===== config.mk =====
export PLATFORM = ihp-sg13g2
export DESIGN_NAME = ans_renorm_unit
export DESIGN_NICKNAME = d
export VERILOG_FILES = /design/src/rtl/ans_renorm_unit.sv
export SDC_FILE = /design/constraint.sdc
export NUM_CORES = 1
export LEC_CHECK = 0
export BUFFER_PORTS_ARGS = -buffer_cell sg13g2_buf_2
export CORE_MARGIN = 22
export CORE_UTILIZATION = 50
export CTS_CLUSTER_DIAMETER = 80
export DETAILED_ROUTE_END_ITERATION = 16
export PLACE_DENSITY_LB_ADDON = 0.3
export SLEW_MARGIN = 15
export SYNTH_ARGS = -nofsm -noshare
export SYNTH_HDL_FRONTEND = slang
export SYNTH_SLANG_ARGS = --single-unit

===== constraint.sdc =====
create_clock -name clk -period 1.45 [get_ports clk]
set_input_delay 0.145 -clock clk [delete_from_list [all_inputs] [get_ports clk]]
set_output_delay 0.145 -clock clk [all_outputs]
set_load 0.02 [all_outputs]

===== src/rtl/ans_renorm_unit.sv =====
// ANS decoder state / renormalisation unit.
// Bitstream words are queued in a small FIFO, unpacked MSB-first into
// RENORM_BITS chunks, and shifted into the decoder state until it is back
// in [LOWER_BOUND, 2^STATE_WIDTH). The initial state can also be loaded
// from the stream on request.
module ans_renorm_unit #(
  parameter int unsigned             STATE_WIDTH = 32,
  parameter int unsigned             WORD_WIDTH  = 32,
  parameter int unsigned             RENORM_BITS = 16,
  parameter int unsigned             FIFO_DEPTH  = 8,
  parameter logic [STATE_WIDTH-1:0]  LOWER_BOUND = STATE_WIDTH'(32'h0001_0000)
) (
  input  logic                             clk,
  input  logic                             rst_n,
  input  logic [WORD_WIDTH-1:0]            in_data,
  input  logic                             in_valid,
  output logic                             in_ready,
  input  logic                             init_req,
  input  logic                             upd_valid,
  input  logic [STATE_WIDTH-1:0]           upd_state,
  output logic                             upd_ready,
  output logic [STATE_WIDTH-1:0]           state_out,
  output logic                             state_valid,
  output logic                             starved,
  output logic                             renorm_err,
  output logic [$clog2(FIFO_DEPTH+1)-1:0]  fifo_level
);

  localparam int unsigned PtrW          = (FIFO_DEPTH > 1) ? $clog2(FIFO_DEPTH) : 1;
  localparam int unsigned LvlW          = $clog2(FIFO_DEPTH + 1);
  localparam int unsigned ChunksPerWord = WORD_WIDTH / RENORM_BITS;
  localparam int unsigned StepsPerState = STATE_WIDTH / RENORM_BITS;
  localparam int unsigned CntW          = $clog2(ChunksPerWord + 1);
  localparam int unsigned StepW         = $clog2(StepsPerState + 1);

  typedef enum logic [1:0] {
    StReady,
    StRenorm,
    StInitLoad
  } fsm_e;

  // ---------------------------------------------------------------------
  // Word FIFO
  // ---------------------------------------------------------------------
  logic [WORD_WIDTH-1:0] mem_q [FIFO_DEPTH];
  logic [PtrW-1:0]       wr_ptr_q, wr_ptr_d;
  logic [PtrW-1:0]       rd_ptr_q, rd_ptr_d;
  logic [LvlW-1:0]       level_q, level_d;
  logic                  fifo_push;
  logic                  fifo_pop;
  logic                  fifo_empty;

  // ---------------------------------------------------------------------
  // Unpack buffer: the word is kept left-aligned, so the next chunk is
  // always its top RENORM_BITS bits.
  // ---------------------------------------------------------------------
  logic [WORD_WIDTH-1:0]  buf_word_q, buf_word_d;
  logic [CntW-1:0]        buf_left_q, buf_left_d;
  logic                   chunk_avail;
  logic [RENORM_BITS-1:0] chunk;
  logic                   take_chunk;

  // ---------------------------------------------------------------------
  // Decoder state and control
  // ---------------------------------------------------------------------
  fsm_e                   fsm_q, fsm_d;
  logic [STATE_WIDTH-1:0] state_q, state_d;
  logic                   valid_q, valid_d;
  logic                   err_q, err_d;
  logic [StepW-1:0]       steps_q, steps_d;
  logic [StepW-1:0]       steps_inc;
  logic                   last_step;
  logic [STATE_WIDTH-1:0] shifted;

  assign in_ready   = (level_q != LvlW'(FIFO_DEPTH));
  assign fifo_empty = (level_q == '0);
  assign fifo_push  = in_valid && in_ready;
  // Refill only once the buffer is fully drained; this costs one bubble
  // per word but keeps the FIFO read off the shift path.
  assign fifo_pop   = !chunk_avail && !fifo_empty;
  assign fifo_level = level_q;

  assign chunk_avail = (buf_left_q != '0);
  assign chunk       = buf_word_q[WORD_WIDTH-1 -: RENORM_BITS];
  assign take_chunk  = (fsm_q != StReady) && chunk_avail;

  assign shifted   = STATE_WIDTH'({state_q, chunk});
  assign steps_inc = steps_q + StepW'(1);
  assign last_step = (steps_inc == StepW'(StepsPerState));

  assign upd_ready   = (fsm_q == StReady) && !init_req;
  assign starved     = (fsm_q != StReady) && !chunk_avail;
  assign state_out   = state_q;
  assign state_valid = valid_q;
  assign renorm_err  = err_q;

  // FIFO pointer and level next-state.
  always_comb begin
    wr_ptr_d = wr_ptr_q;
    rd_ptr_d = rd_ptr_q;
    level_d  = level_q;
    if (fifo_push) begin
      wr_ptr_d = wr_ptr_q + PtrW'(1);
    end
    if (fifo_pop) begin
      rd_ptr_d = rd_ptr_q + PtrW'(1);
    end
    case ({fifo_push, fifo_pop})
      2'b10:   level_d = level_q + LvlW'(1);
      2'b01:   level_d = level_q - LvlW'(1);
      default: level_d = level_q;
    endcase
  end

  // FIFO storage; contents need no reset since the pointers gate reads.
  always_ff @(posedge clk) begin
    if (fifo_push) begin
      mem_q[wr_ptr_q] <= in_data;
    end
  end

  // Unpack buffer next-state: refill and chunk consumption never coincide.
  always_comb begin
    buf_word_d = buf_word_q;
    buf_left_d = buf_left_q;
    if (fifo_pop) begin
      buf_word_d = mem_q[rd_ptr_q];
      buf_left_d = CntW'(ChunksPerWord);
    end else if (take_chunk) begin
      buf_word_d = buf_word_q << RENORM_BITS;
      buf_left_d = buf_left_q - CntW'(1);
    end
  end

  // Control FSM next-state.
  always_comb begin
    fsm_d   = fsm_q;
    state_d = state_q;
    valid_d = valid_q;
    err_d   = err_q;
    steps_d = steps_q;
    unique case (fsm_q)
      StReady: begin
        if (init_req) begin
          fsm_d   = StInitLoad;
          state_d = '0;
          valid_d = 1'b0;
          err_d   = 1'b0;
          steps_d = '0;
        end else if (upd_valid) begin
          state_d = upd_state;
          if (upd_state < LOWER_BOUND) begin
            fsm_d   = StRenorm;
            valid_d = 1'b0;
            steps_d = '0;
          end
        end
      end
      StRenorm: begin
        if (chunk_avail) begin
          state_d = shifted;
          steps_d = steps_inc;
          if (shifted >= LOWER_BOUND) begin
            fsm_d   = StReady;
            valid_d = 1'b1;
          end else if (last_step) begin
            // State could not be normalised within one full state width.
            fsm_d   = StReady;
            valid_d = 1'b1;
            err_d   = 1'b1;
          end
        end
      end
      StInitLoad: begin
        if (chunk_avail) begin
          state_d = shifted;
          steps_d = steps_inc;
          if (last_step) begin
            fsm_d   = StReady;
            valid_d = 1'b1;
          end
        end
      end
      default: begin
        fsm_d   = StReady;
        valid_d = 1'b1;
      end
    endcase
  end

  // State registers with synchronous active-low reset.
  always_ff @(posedge clk) begin
    if (!rst_n) begin
      wr_ptr_q   <= '0;
      rd_ptr_q   <= '0;
      level_q    <= '0;
      buf_word_q <= '0;
      buf_left_q <= '0;
      fsm_q      <= StReady;
      state_q    <= LOWER_BOUND;
      valid_q    <= 1'b1;
      err_q      <= 1'b0;
      steps_q    <= '0;
    end else begin
      wr_ptr_q   <= wr_ptr_d;
      rd_ptr_q   <= rd_ptr_d;
      level_q    <= level_d;
      buf_word_q <= buf_word_d;
      buf_left_q <= buf_left_d;
      fsm_q      <= fsm_d;
      state_q    <= state_d;
      valid_q    <= valid_d;
      err_q      <= err_d;
      steps_q    <= steps_d;
    end
  end

endmodule

==> metrics.txt, run 1 <==
final hold vios=0; P&R area growth vs syn=19.8%; Routed Metal3 length=24,000 µm; Fin Hold WS=72.1 ps; largest net degree at the start of global routing=9; fraction of layout cells with a size suffix above 1=14.1%; Metal2 WL=26,200 µm; Reg2Reg Setup Slack=110 ps; Worst Skew=6.72 ps; final setup fails=0; Metal4 routed wirelength=890 µm; GRT Total Usage=8.12%; synthesized cell area=0.0297 mm²; row count=64; CTS Buf Count=52; Setup crit start=fifo_level[0]; DIE WIDTH=288 µm; die span in y=288 µm; Starting Density=50.4%; Final period util=92.4%; Seq/Total Area, Yosys=56.3%; vias post-DR=10,100; vias in the first global route=11,200; total wire length=51,100 µm; max_slew headroom=88.5%; drt wl/cell=28.8 µm; measured slew at the worst slew-check pin=288 ps; max-fanout violation count=0; CTS tree=built; reg2reg start=fifo_level[0]; PD cells=813 mW/mm²; # DRC=0; Max Cap Viol=0; worst ir drop on vdd=16.9 mV; # IOs=110; Synth warnings=1; via/cell ratio=5.71; synthesized area per cell=23.8 µm²; status=completed; crit path buf inv count=2; clock transition at the registers of the reported paths=30 ps; GR Overflow Total=0; minimum clock period=1340 ps; Core ar.=0.0589 mm²; Worst R2R Path Depth=7; global-route wire length before repair=78,500 µm; Slowest cell on crit path=dfrbpq_1; Final WS setup=110 ps; die area=0.0827 mm²; Critical Path AT=1540 ps; CTS Sinks=341; Iteration-0 DRC Markers=375; RR Endpoint=mem_q[1][19]; CP Capture Type=register; Syn Inst Count=1,246; Worst path depth=7; final setup TNS=0 ps; DP HPWL=38,800 µm; Worst Path Required=1650 ps; CP Capture Point=mem_q[1][19]; critical path class=reg2reg; clock root buffer=buf_8; Lkg Pwr=1.70 µW; Slew Viols, Final=0; # Taps=0; Layout Nets=1,837; post-synth cell types=32; routability congestion estimate=0.487; IO buf count=109; setup slack at placement=64.2 ps; post-route ant nets=0; CTS max path bufs=3; Max Clock Freq=746 MHz; initial antenna violation count=0; crit path cell chain=nor3_2 > a21oi_2 > and2_1 > nand3_1 > buf_2 > buf_4 > mux2_1; Tightest Hold Check Type=in2reg; Worst path max stage delay=200 ps; Crit Path Max Fanout=8; clock latency on the worst-skew pair=320 ps; RSZ-0062 raised after global routing=false; drt first pass iters=4; delay-heaviest family, CP=simple AND/OR/NAND/NOR gates; #FFs+latches synth=341; ANT cells=0; Startpoint Class=register; H-tree depth=3
[Yosys cell counts]
master / number / area share (%)
dfrbpq_1: 341 / 56
mux2_1: 302 / 18
nor3_1: 76 / 2.3
buf_1: 73 / 1.8
nor2_1: 72 / 1.8
mux4_1: 64 / 8.2
a21oi_1: 58 / 1.8
inv_1: 41 / 0.75
and2_1: 35 / 1.1
nand2_1: 26 / 0.64
buf_8: 25 / 2.0
nand3_1: 24 / 0.73
buf_2: 20 / 0.61
o21ai_1: 20 / 0.61
buf_4: 12 / 0.59
nor4_1: 9 / 0.33
nand2b_1: 7 / 0.21
a221oi_1: 5 / 0.24
and4_1: 4 / 0.20
nand3b_1: 4 / 0.17
nor3_2: 4 / 0.22
xnor2_1: 4 / 0.20
a21o_1: 3 / 0.13
nand4_1: 3 / 0.11
or2_1: 3 / 0.092
or3_1: 3 / 0.13
xor2_1: 3 / 0.15
a21oi_2: 1 / 0.049
and3_1: 1 / 0.043
nand2b_2: 1 / 0.049
nor2b_1: 1 / 0.031
tiehi: 1 / 0.024
[placed cells by master, fill, tap and decap left out, drive strengths merged, types with 4 or more instances in the layout]
master  instances
mux4           64
nor3           80
a21oi          59
nor2           72
nor4            9
nand2          26
o21ai          20
xnor2           4
buf           315
inv            41
nand3b          4
and2           35
nand3          24
tiehi         341
and4            4
nand2b          8
dfrbpq        341
a221oi          5
mux2          302
[power by group]
group / total, µW / internal [µW] / switching (µW)
Sequential: 15900 / 15200 / 750
Clock: 8020 / 5290 / 2740
Combinational: 4930 / 2580 / 2350
Total: 28900 / 23100 / 5840
[through the flow]
step	instances	area (µm²)	utilization, %	power [µW]
2_1_floorplan	1586	32100	-	19400
3_3_place_gp	1712	33100	56.2	20900
3_5_place_dp	1712	33100	56.2	21000
4_1_cts	1771	35500	60.3	29000
5_1_grt	1772	35600	60.4	29900
6_report	1772	35600	60.4	28900
[cell families after synthesis]
family / synth area share (%)
compound gates: 2.81
xor+xnor: 0.342
buf+inv: 5.72
flops: 56.3
mux: 26.7
other cells: 0.0245
simple gates: 8.11
[layout make-up]
| class | count | area [µm²] |
|---|---|---|
| fill | 2852 | 23300 |
| clock buffer | 58 | 2410 |
| multi-input combinational | 733 | 11300 |
| tie | 341 | 2470 |
| timing repair buffer | 258 | 2460 |
| sequential | 341 | 16700 |
| inverter | 41 | 223 |
[flip-flops by register name (all words and copies together), names as in the netlist, named ones only]
register and flops:
mem_q 256, renorm_err 1, state_out 32, rd_ptr_q 3, buf_word_q 32, fsm_q 2
buf_left_q 2, fifo_level 4, wr_ptr_q 3, steps_q 2, state_valid 1
[how the worst min path moves through the flow]
| stage | startpoint | end | slack (ps) | cells after the start |
|---|---|---|---|---|
| finish | in_data[19] | mem_q[0][19] | 70 | 2 |
| global route | in_data[19] | mem_q[4][19] | 30 | 2 |
| CTS | in_data[27] | mem_q[6][27] | 50 | 2 |
| detailed placement | renorm_err | renorm_err | 300 | 2 |
| global placement | buf_word_q[7] | buf_word_q[7] | 290 | 2 |
| floorplan | buf_word_q[0] | buf_word_q[0] | 280 | 2 |
[repair_timing]
action,in CTS,in global routing
setup buffers,0,1
endpoints found under the setup margin,0,75
hold endpoints to repair,1,0
resized for setup,0,5
hold buffers,1,0
[per-layer routing]
layer	part of all wire (%)	track usage (%)
Metal2	51	19.3
Metal3	47	13.6
Metal4	1.7	0.143
Metal5	0	0
Note: power is estimated with default switching activity, not from simulation.
==> run 2, diff against run 1 <==
--- a/config.mk
+++ b/config.mk
@@ -10,7 +10,7 @@
 export CORE_UTILIZATION = 50
 export CTS_CLUSTER_DIAMETER = 80
 export DETAILED_ROUTE_END_ITERATION = 16
-export PLACE_DENSITY_LB_ADDON = 0.3
+export PLACE_DENSITY = 0.7
 export SLEW_MARGIN = 15
 export SYNTH_ARGS = -nofsm -noshare
 export SYNTH_HDL_FRONTEND = slang
==> run 2 against run 1 <==
Fmax is 0.33% lower. Largest power group unchanged. Clock skew rose by 6.8 ps. Highest routed layer unchanged. Critical path depth down 1. Sequential cell count did not move.
==> metrics.txt, run 2 (synthesis gave the netlist of run 1 again) <==
# Post-CTS Setup Buffers=0 (unchanged); switching pwr=5850 µW (+0.13%); worst ir drop on vdd=15.2 mV (-9.9%); initial antenna violation count=0 (unchanged); clock latency on the worst-skew pair=330 ps (about the same); Startpoint Class=register; Core ar.=0.0589 mm² (unchanged); IO buf count=109 (unchanged); Worst R2R Path Depth=6 (-1); Critical Path AT=1520 ps (-20 ps); CTS Sinks=341 (unchanged); DP Area=0.0331 mm² (+0.15%); H-tree depth=3 (unchanged); P&R area growth vs syn=19.9% (about the same); final hold vios=0 (unchanged); status=completed; hold path start=init_req; ANT cells=0 (unchanged); Starting Density=50.4% (unchanged); Iteration-0 DRC Markers=439 (+17%); RR Endpoint=buf_word_q[21]; clock network power share=27.6% (-0.2 points); Worst Path Required=1620 ps (-30 ps); PD cells=810 mW/mm² (-0.32%); post-route design area=0.0356 mm² (about the same); CTS Buf Count=52 (unchanged); reg2reg start=fsm_q[1]; hold endpoint=renorm_err; global-route wire length before repair=78,400 µm (about the same); Slew Viols, Final=0 (unchanged); CTS max path bufs=3 (unchanged); clock transition at the registers of the reported paths=30 ps (about the same); GR Overflow Total=0 (unchanged); Reg with most FFs=mem_q; drt first pass iters=4 (unchanged); Final period util=92.7% (+0.30 points); Max Clock Freq=744 MHz (-0.33%); routability congestion estimate=0.502 (+3.0%); CTS tree=built; max_slew headroom=88.0% (-0.56 points); minimum clock period=1340 ps (+4.40 ps); Cell Int Power=23,000 µW (-0.37%); # Taps=0 (unchanged); CP Capture Type=register; Sequential Power Share=55.4% (+0.2 points); # DRC=0 (unchanged); hold depth=2 (unchanged); Crit Path Max Fanout=8 (unchanged); final setup fails=0 (unchanged); measured slew at the worst slew-check pin=302 ps (+14.0 ps); DP HPWL=39,300 µm (+1.3%); GRT Total Usage=8.14% (+0.012 points); die span in y=288 µm (unchanged); DIE WIDTH=288 µm (unchanged); post-route ant nets=0 (unchanged); # IOs=110 (unchanged); RSZ-0062 raised after global routing=false; final setup TNS=0 ps (unchanged); total wire length=51,000 µm (-0.10%); Max Cap Viol=0 (unchanged); largest net degree at the start of global routing=9 (unchanged); Reg2Reg Setup Slack=110 ps (about the same); row count=64 (unchanged); critical path class=reg2reg; most frequent cells in the layout=dfrbpq_1 (341), tiehi (341), mux2_1 (302); vias in the first global route=11,000 (-2.1%); fraction of layout cells with a size suffix above 1=13.1% (-0.99 points); drt wl/cell=28.7 µm (-0.33%); die area=0.0827 mm² (unchanged); max-fanout violation count=0 (unchanged); Tightest Hold Check Type=in2reg; Worst Skew=13.5 ps (+6.83 ps); Layout Nets=1,840 (+0.16%); Lkg Pwr=1.71 µW (+0.48%); vias post-DR=10,200 (+0.70%); clock root buffer=buf_8; via/cell ratio=5.74 (+0.47%); Sw Share=20.3% (+0.082 points); number of flip-flops in the largest register=256 (unchanged); Gate power share=17.0% (about the same)
==> run 2: changes by cell type in the layout (fill, tap and decap cells not counted), sizes merged <==
cell / previous run / this run
inv: 41 / 43
buf: 315 / 317
==> run 2: power by group through the flow <==
stage / combinational (µW) / clock (µW) / sequential (µW)
floorplan: 3510 / 0 / 15900
global placement: 4780 / 0 / 16000
detailed placement: 4860 / 0 / 16100
CTS: 4910 / 8040 / 16000
global route: 5380 / 8360 / 16100
finish: 4890 / 7960 / 16000
==> run 2: layer usage <==
layer   wire length, µm  track usage, %
Metal2            27000            19.9
Metal3            23500            13.3
Metal4              548               0
Metal5                0               0
==> run 2: critical path, stage by stage, from the launching register on <==
cell,delay [ps]
dfrbpq_1,280
or2_1,160
nand2_1,200
buf_1,220
mux2_1,170
nor2_1,50
nor3_1,110
==> run 2: cell type report <==
type,count,area [µm²]
multi-input cells,733,11300
inverters,41,223
fillers,2825,23300
repair buffers,261,2500
tie cells,341,2470
flip-flops and latches,341,16700
clock inverters,2,12.7
clock buffers,57,2390
==> run 2: worst max-delay path by stage <==
stage                             start        endpoint  slack (ps)  cells after the start
after floorplan           fifo_level[1]    mem_q[0][10]         160                      8
after global placement    fifo_level[0]    mem_q[7][25]          70                      6
after detailed placement  fifo_level[1]    mem_q[7][14]          40                      6
after CTS                 fifo_level[1]    mem_q[7][14]          30                      6
after global routing      fifo_level[0]   buf_word_q[3]           2                      7
final                          fsm_q[1]  buf_word_q[21]         110                      6
==> run 2: stage by stage <==
stage	util [%]	hold slack [ps]	setup slack, ps	std cells	total power (µW)
after floorplan	-	277	156	1586	19400
final	60.4	48.3	106	1776	28800
after global routing	60.4	14.1	2.44	1776	29800
after CTS	60.4	4.65	29.6	1776	28900
after global placement	56.3	295	65.2	1716	20800
after detailed placement	56.3	297	41.2	1716	20900
==> run 2: what timing repair did <==
| item | CTS | global route |
|---|---|---|
| resized for setup | 0 | 2 |
| endpoints found under the setup margin | 0 | 29 |
| hold buffers | 1 | 0 |
| hold endpoints to repair | 1 | 0 |
==> run 3, diff against run 2 <==
--- a/config.mk
+++ b/config.mk
@@ -7,10 +7,10 @@
 export LEC_CHECK = 0
 export BUFFER_PORTS_ARGS = -buffer_cell sg13g2_buf_2
 export CORE_MARGIN = 22
-export CORE_UTILIZATION = 50
+export CORE_UTILIZATION = 24
 export CTS_CLUSTER_DIAMETER = 80
 export DETAILED_ROUTE_END_ITERATION = 16
-export PLACE_DENSITY = 0.7
+export PLACE_DENSITY = 0.39
 export SLEW_MARGIN = 15
 export SYNTH_ARGS = -nofsm -noshare
 export SYNTH_HDL_FRONTEND = slang
==> run 3 against run 2 <==
Final cell count increased by 1.2%. Clock skew fell by 2.6 ps. Count of clock-buffer cells in the layout up 2. Sequential power hardly changed. Largest power group unchanged. Highest routed layer unchanged.
==> metrics.txt, run 3 (synthesis gave the netlist of run 1 again) <==
# Taps=0 (unchanged); via/cell ratio=5.63 (-1.9%); Max Clock Freq=770 MHz (+3.5%); routability congestion estimate=0.474 (-5.6%); Critical Path AT=1470 ps (-50 ps); post-route ant nets=0 (unchanged); PD cells=827 mW/mm² (+2.0%); DIE WIDTH=396 µm (+38%); CTS max path bufs=3 (unchanged); number of flip-flops in the largest register=256 (unchanged); RSZ-0062 raised after global routing=false; max-fanout violation count=0 (unchanged); drt wl/cell=34.8 µm (+21%); Final Power=30,100 µW (+4.3%); Layout Nets=1,854 (+0.76%); Reg area=0.0167 mm² (unchanged); die area=0.156 mm² (+89%); CP Capture Type=register; ANT cells=0 (unchanged); GR Overflow Total=0 (unchanged); Core ar.=0.122 mm² (+110%); drt first pass iters=4 (unchanged); Worst Path Required=1620 ps (about the same); fillers=7,924 (+180%); vias post-DR=10,100 (-0.72%); clock latency on the worst-skew pair=290 ps (-40 ps); final hold vios=0 (unchanged); clock root buffer=buf_16; initial antenna violation count=0 (unchanged); most frequent cells in the layout=dfrbpq_1 (341), tiehi (341), mux2_1 (302); global-route wire length before repair=90,200 µm (+15%); IO buf count=109 (unchanged); Reg with most FFs=mem_q; minimum clock period=1300 ps (-45.1 ps); Startpoint Class=register; # DRC=0 (unchanged); Post-Route Utilization=29.8% (-31 points); CTS Buf Count=54 (+3.8%); clock transition at the registers of the reported paths=30 ps (about the same); Lkg Pwr=5.60 µW (+230%); largest net degree at the start of global routing=9 (unchanged); Starting Density=24.3% (-26 points); P&R area growth vs syn=22.6%; final setup fails=0 (unchanged); worst ir drop on vdd=30.6 mV (+100%); max_slew headroom=85.6% (-2.3 points); total wire length=62,500 µm (+23%); die span in y=396 µm (+38%); Max Cap Viol=0 (unchanged); Worst Skew=11.0 ps (-2.57 ps); fraction of layout cells with a size suffix above 1=14.9% (+1.9 points); row count=92 (+44%); Final period util=89.6% (-3.1 points); GRT Total Usage=5.21% (-2.9 points); measured slew at the worst slew-check pin=360 ps (+58.4 ps); Iteration-0 DRC Markers=355 (-19%); DP HPWL=47,300 µm (+20%); CTS Sinks=341 (unchanged); H-tree depth=3 (unchanged); DP Area=0.0336 mm² (+1.4%); critical path class=reg2reg; area occupied by multi-input gates=0.0113 mm² (about the same); CTS tree=built; final setup TNS=0 ps (unchanged); # IOs=110 (unchanged); post-route design area=0.0364 mm² (+2.2%); Tightest Hold Check Type=in2reg; Crit Path Max Fanout=4 (-4); status=completed; vias in the first global route=11,200 (+2.1%); Slew Viols, Final=0 (unchanged)
-- run 3: changes by cell type in the layout (fill, tap and decap cells not counted), moves of 5 or more --
cell / change
buf_1: -20
buf_16: +10
buf_2: +5
buf_8: +14
buf_4: +5
inv_1: +6
-- run 3: path summary, 6_finish.rpt --
kind	start	end	slack, ps	depth (start not counted)
min	init_req	renorm_err	80	2
max reg2reg	state_out[0]	state_valid	150	6
min reg2reg	renorm_err	renorm_err	300	2
max	state_out[0]	state_valid	150	6
-- run 3: worst max-delay path: stages (launching register included) --
cell and delay, ps:
dfrbpq_1 220, nor4_1 230, nand4_1 250, buf_1 140, o21ai_1 100, nand4_1 120, a21o_1 120
-- run 3: report_power, final --
group	switching [µW]	internal [µW]	total, µW
logic	2510	2670	5180
registers	743	15200	15900
clock network	3040	5880	8930
-- run 3: final cells by class --
| cell class | count | area share (%) |
|---|---|---|
| sequential | 341 | 45.9 |
| multi-input combinational | 733 | 31.0 |
| timing repair buffer | 273 | 8.22 |
| clock buffer | 59 | 7.30 |
| tie | 341 | 6.81 |
| inverter | 41 | 0.614 |
| clock inverter | 9 | 0.145 |
-- run 3: routing by layer --
metal / vias up / wire length, µm / GRT usage [%]
Metal5: - / 0 / 0
Metal1: 5517 / - / -
Metal3: 31 / 31000 / 9.31
Metal4: 0 / 116 / 0
Metal2: 4574 / 31500 / 11.7
-- run 3: metrics by stage --
stage	hold WS, ps	setup WS, ps	cells
after CTS	19.4	7.25	1796
after floorplan	277	156	1586
after detailed placement	294	40.9	1727
after global routing	39.9	13.0	1797
after global placement	296	30.4	1727
final	75.2	151	1797
-- run 3: what timing repair did --
| item | in CTS | in global routing |
|---|---|---|
| resized for setup | 0 | 5 |
| endpoints found under the setup margin | 0 | 22 |
| hold buffers | 1 | 0 |
| hold endpoints to repair | 1 | 0 |
| setup buffers | 0 | 1 |
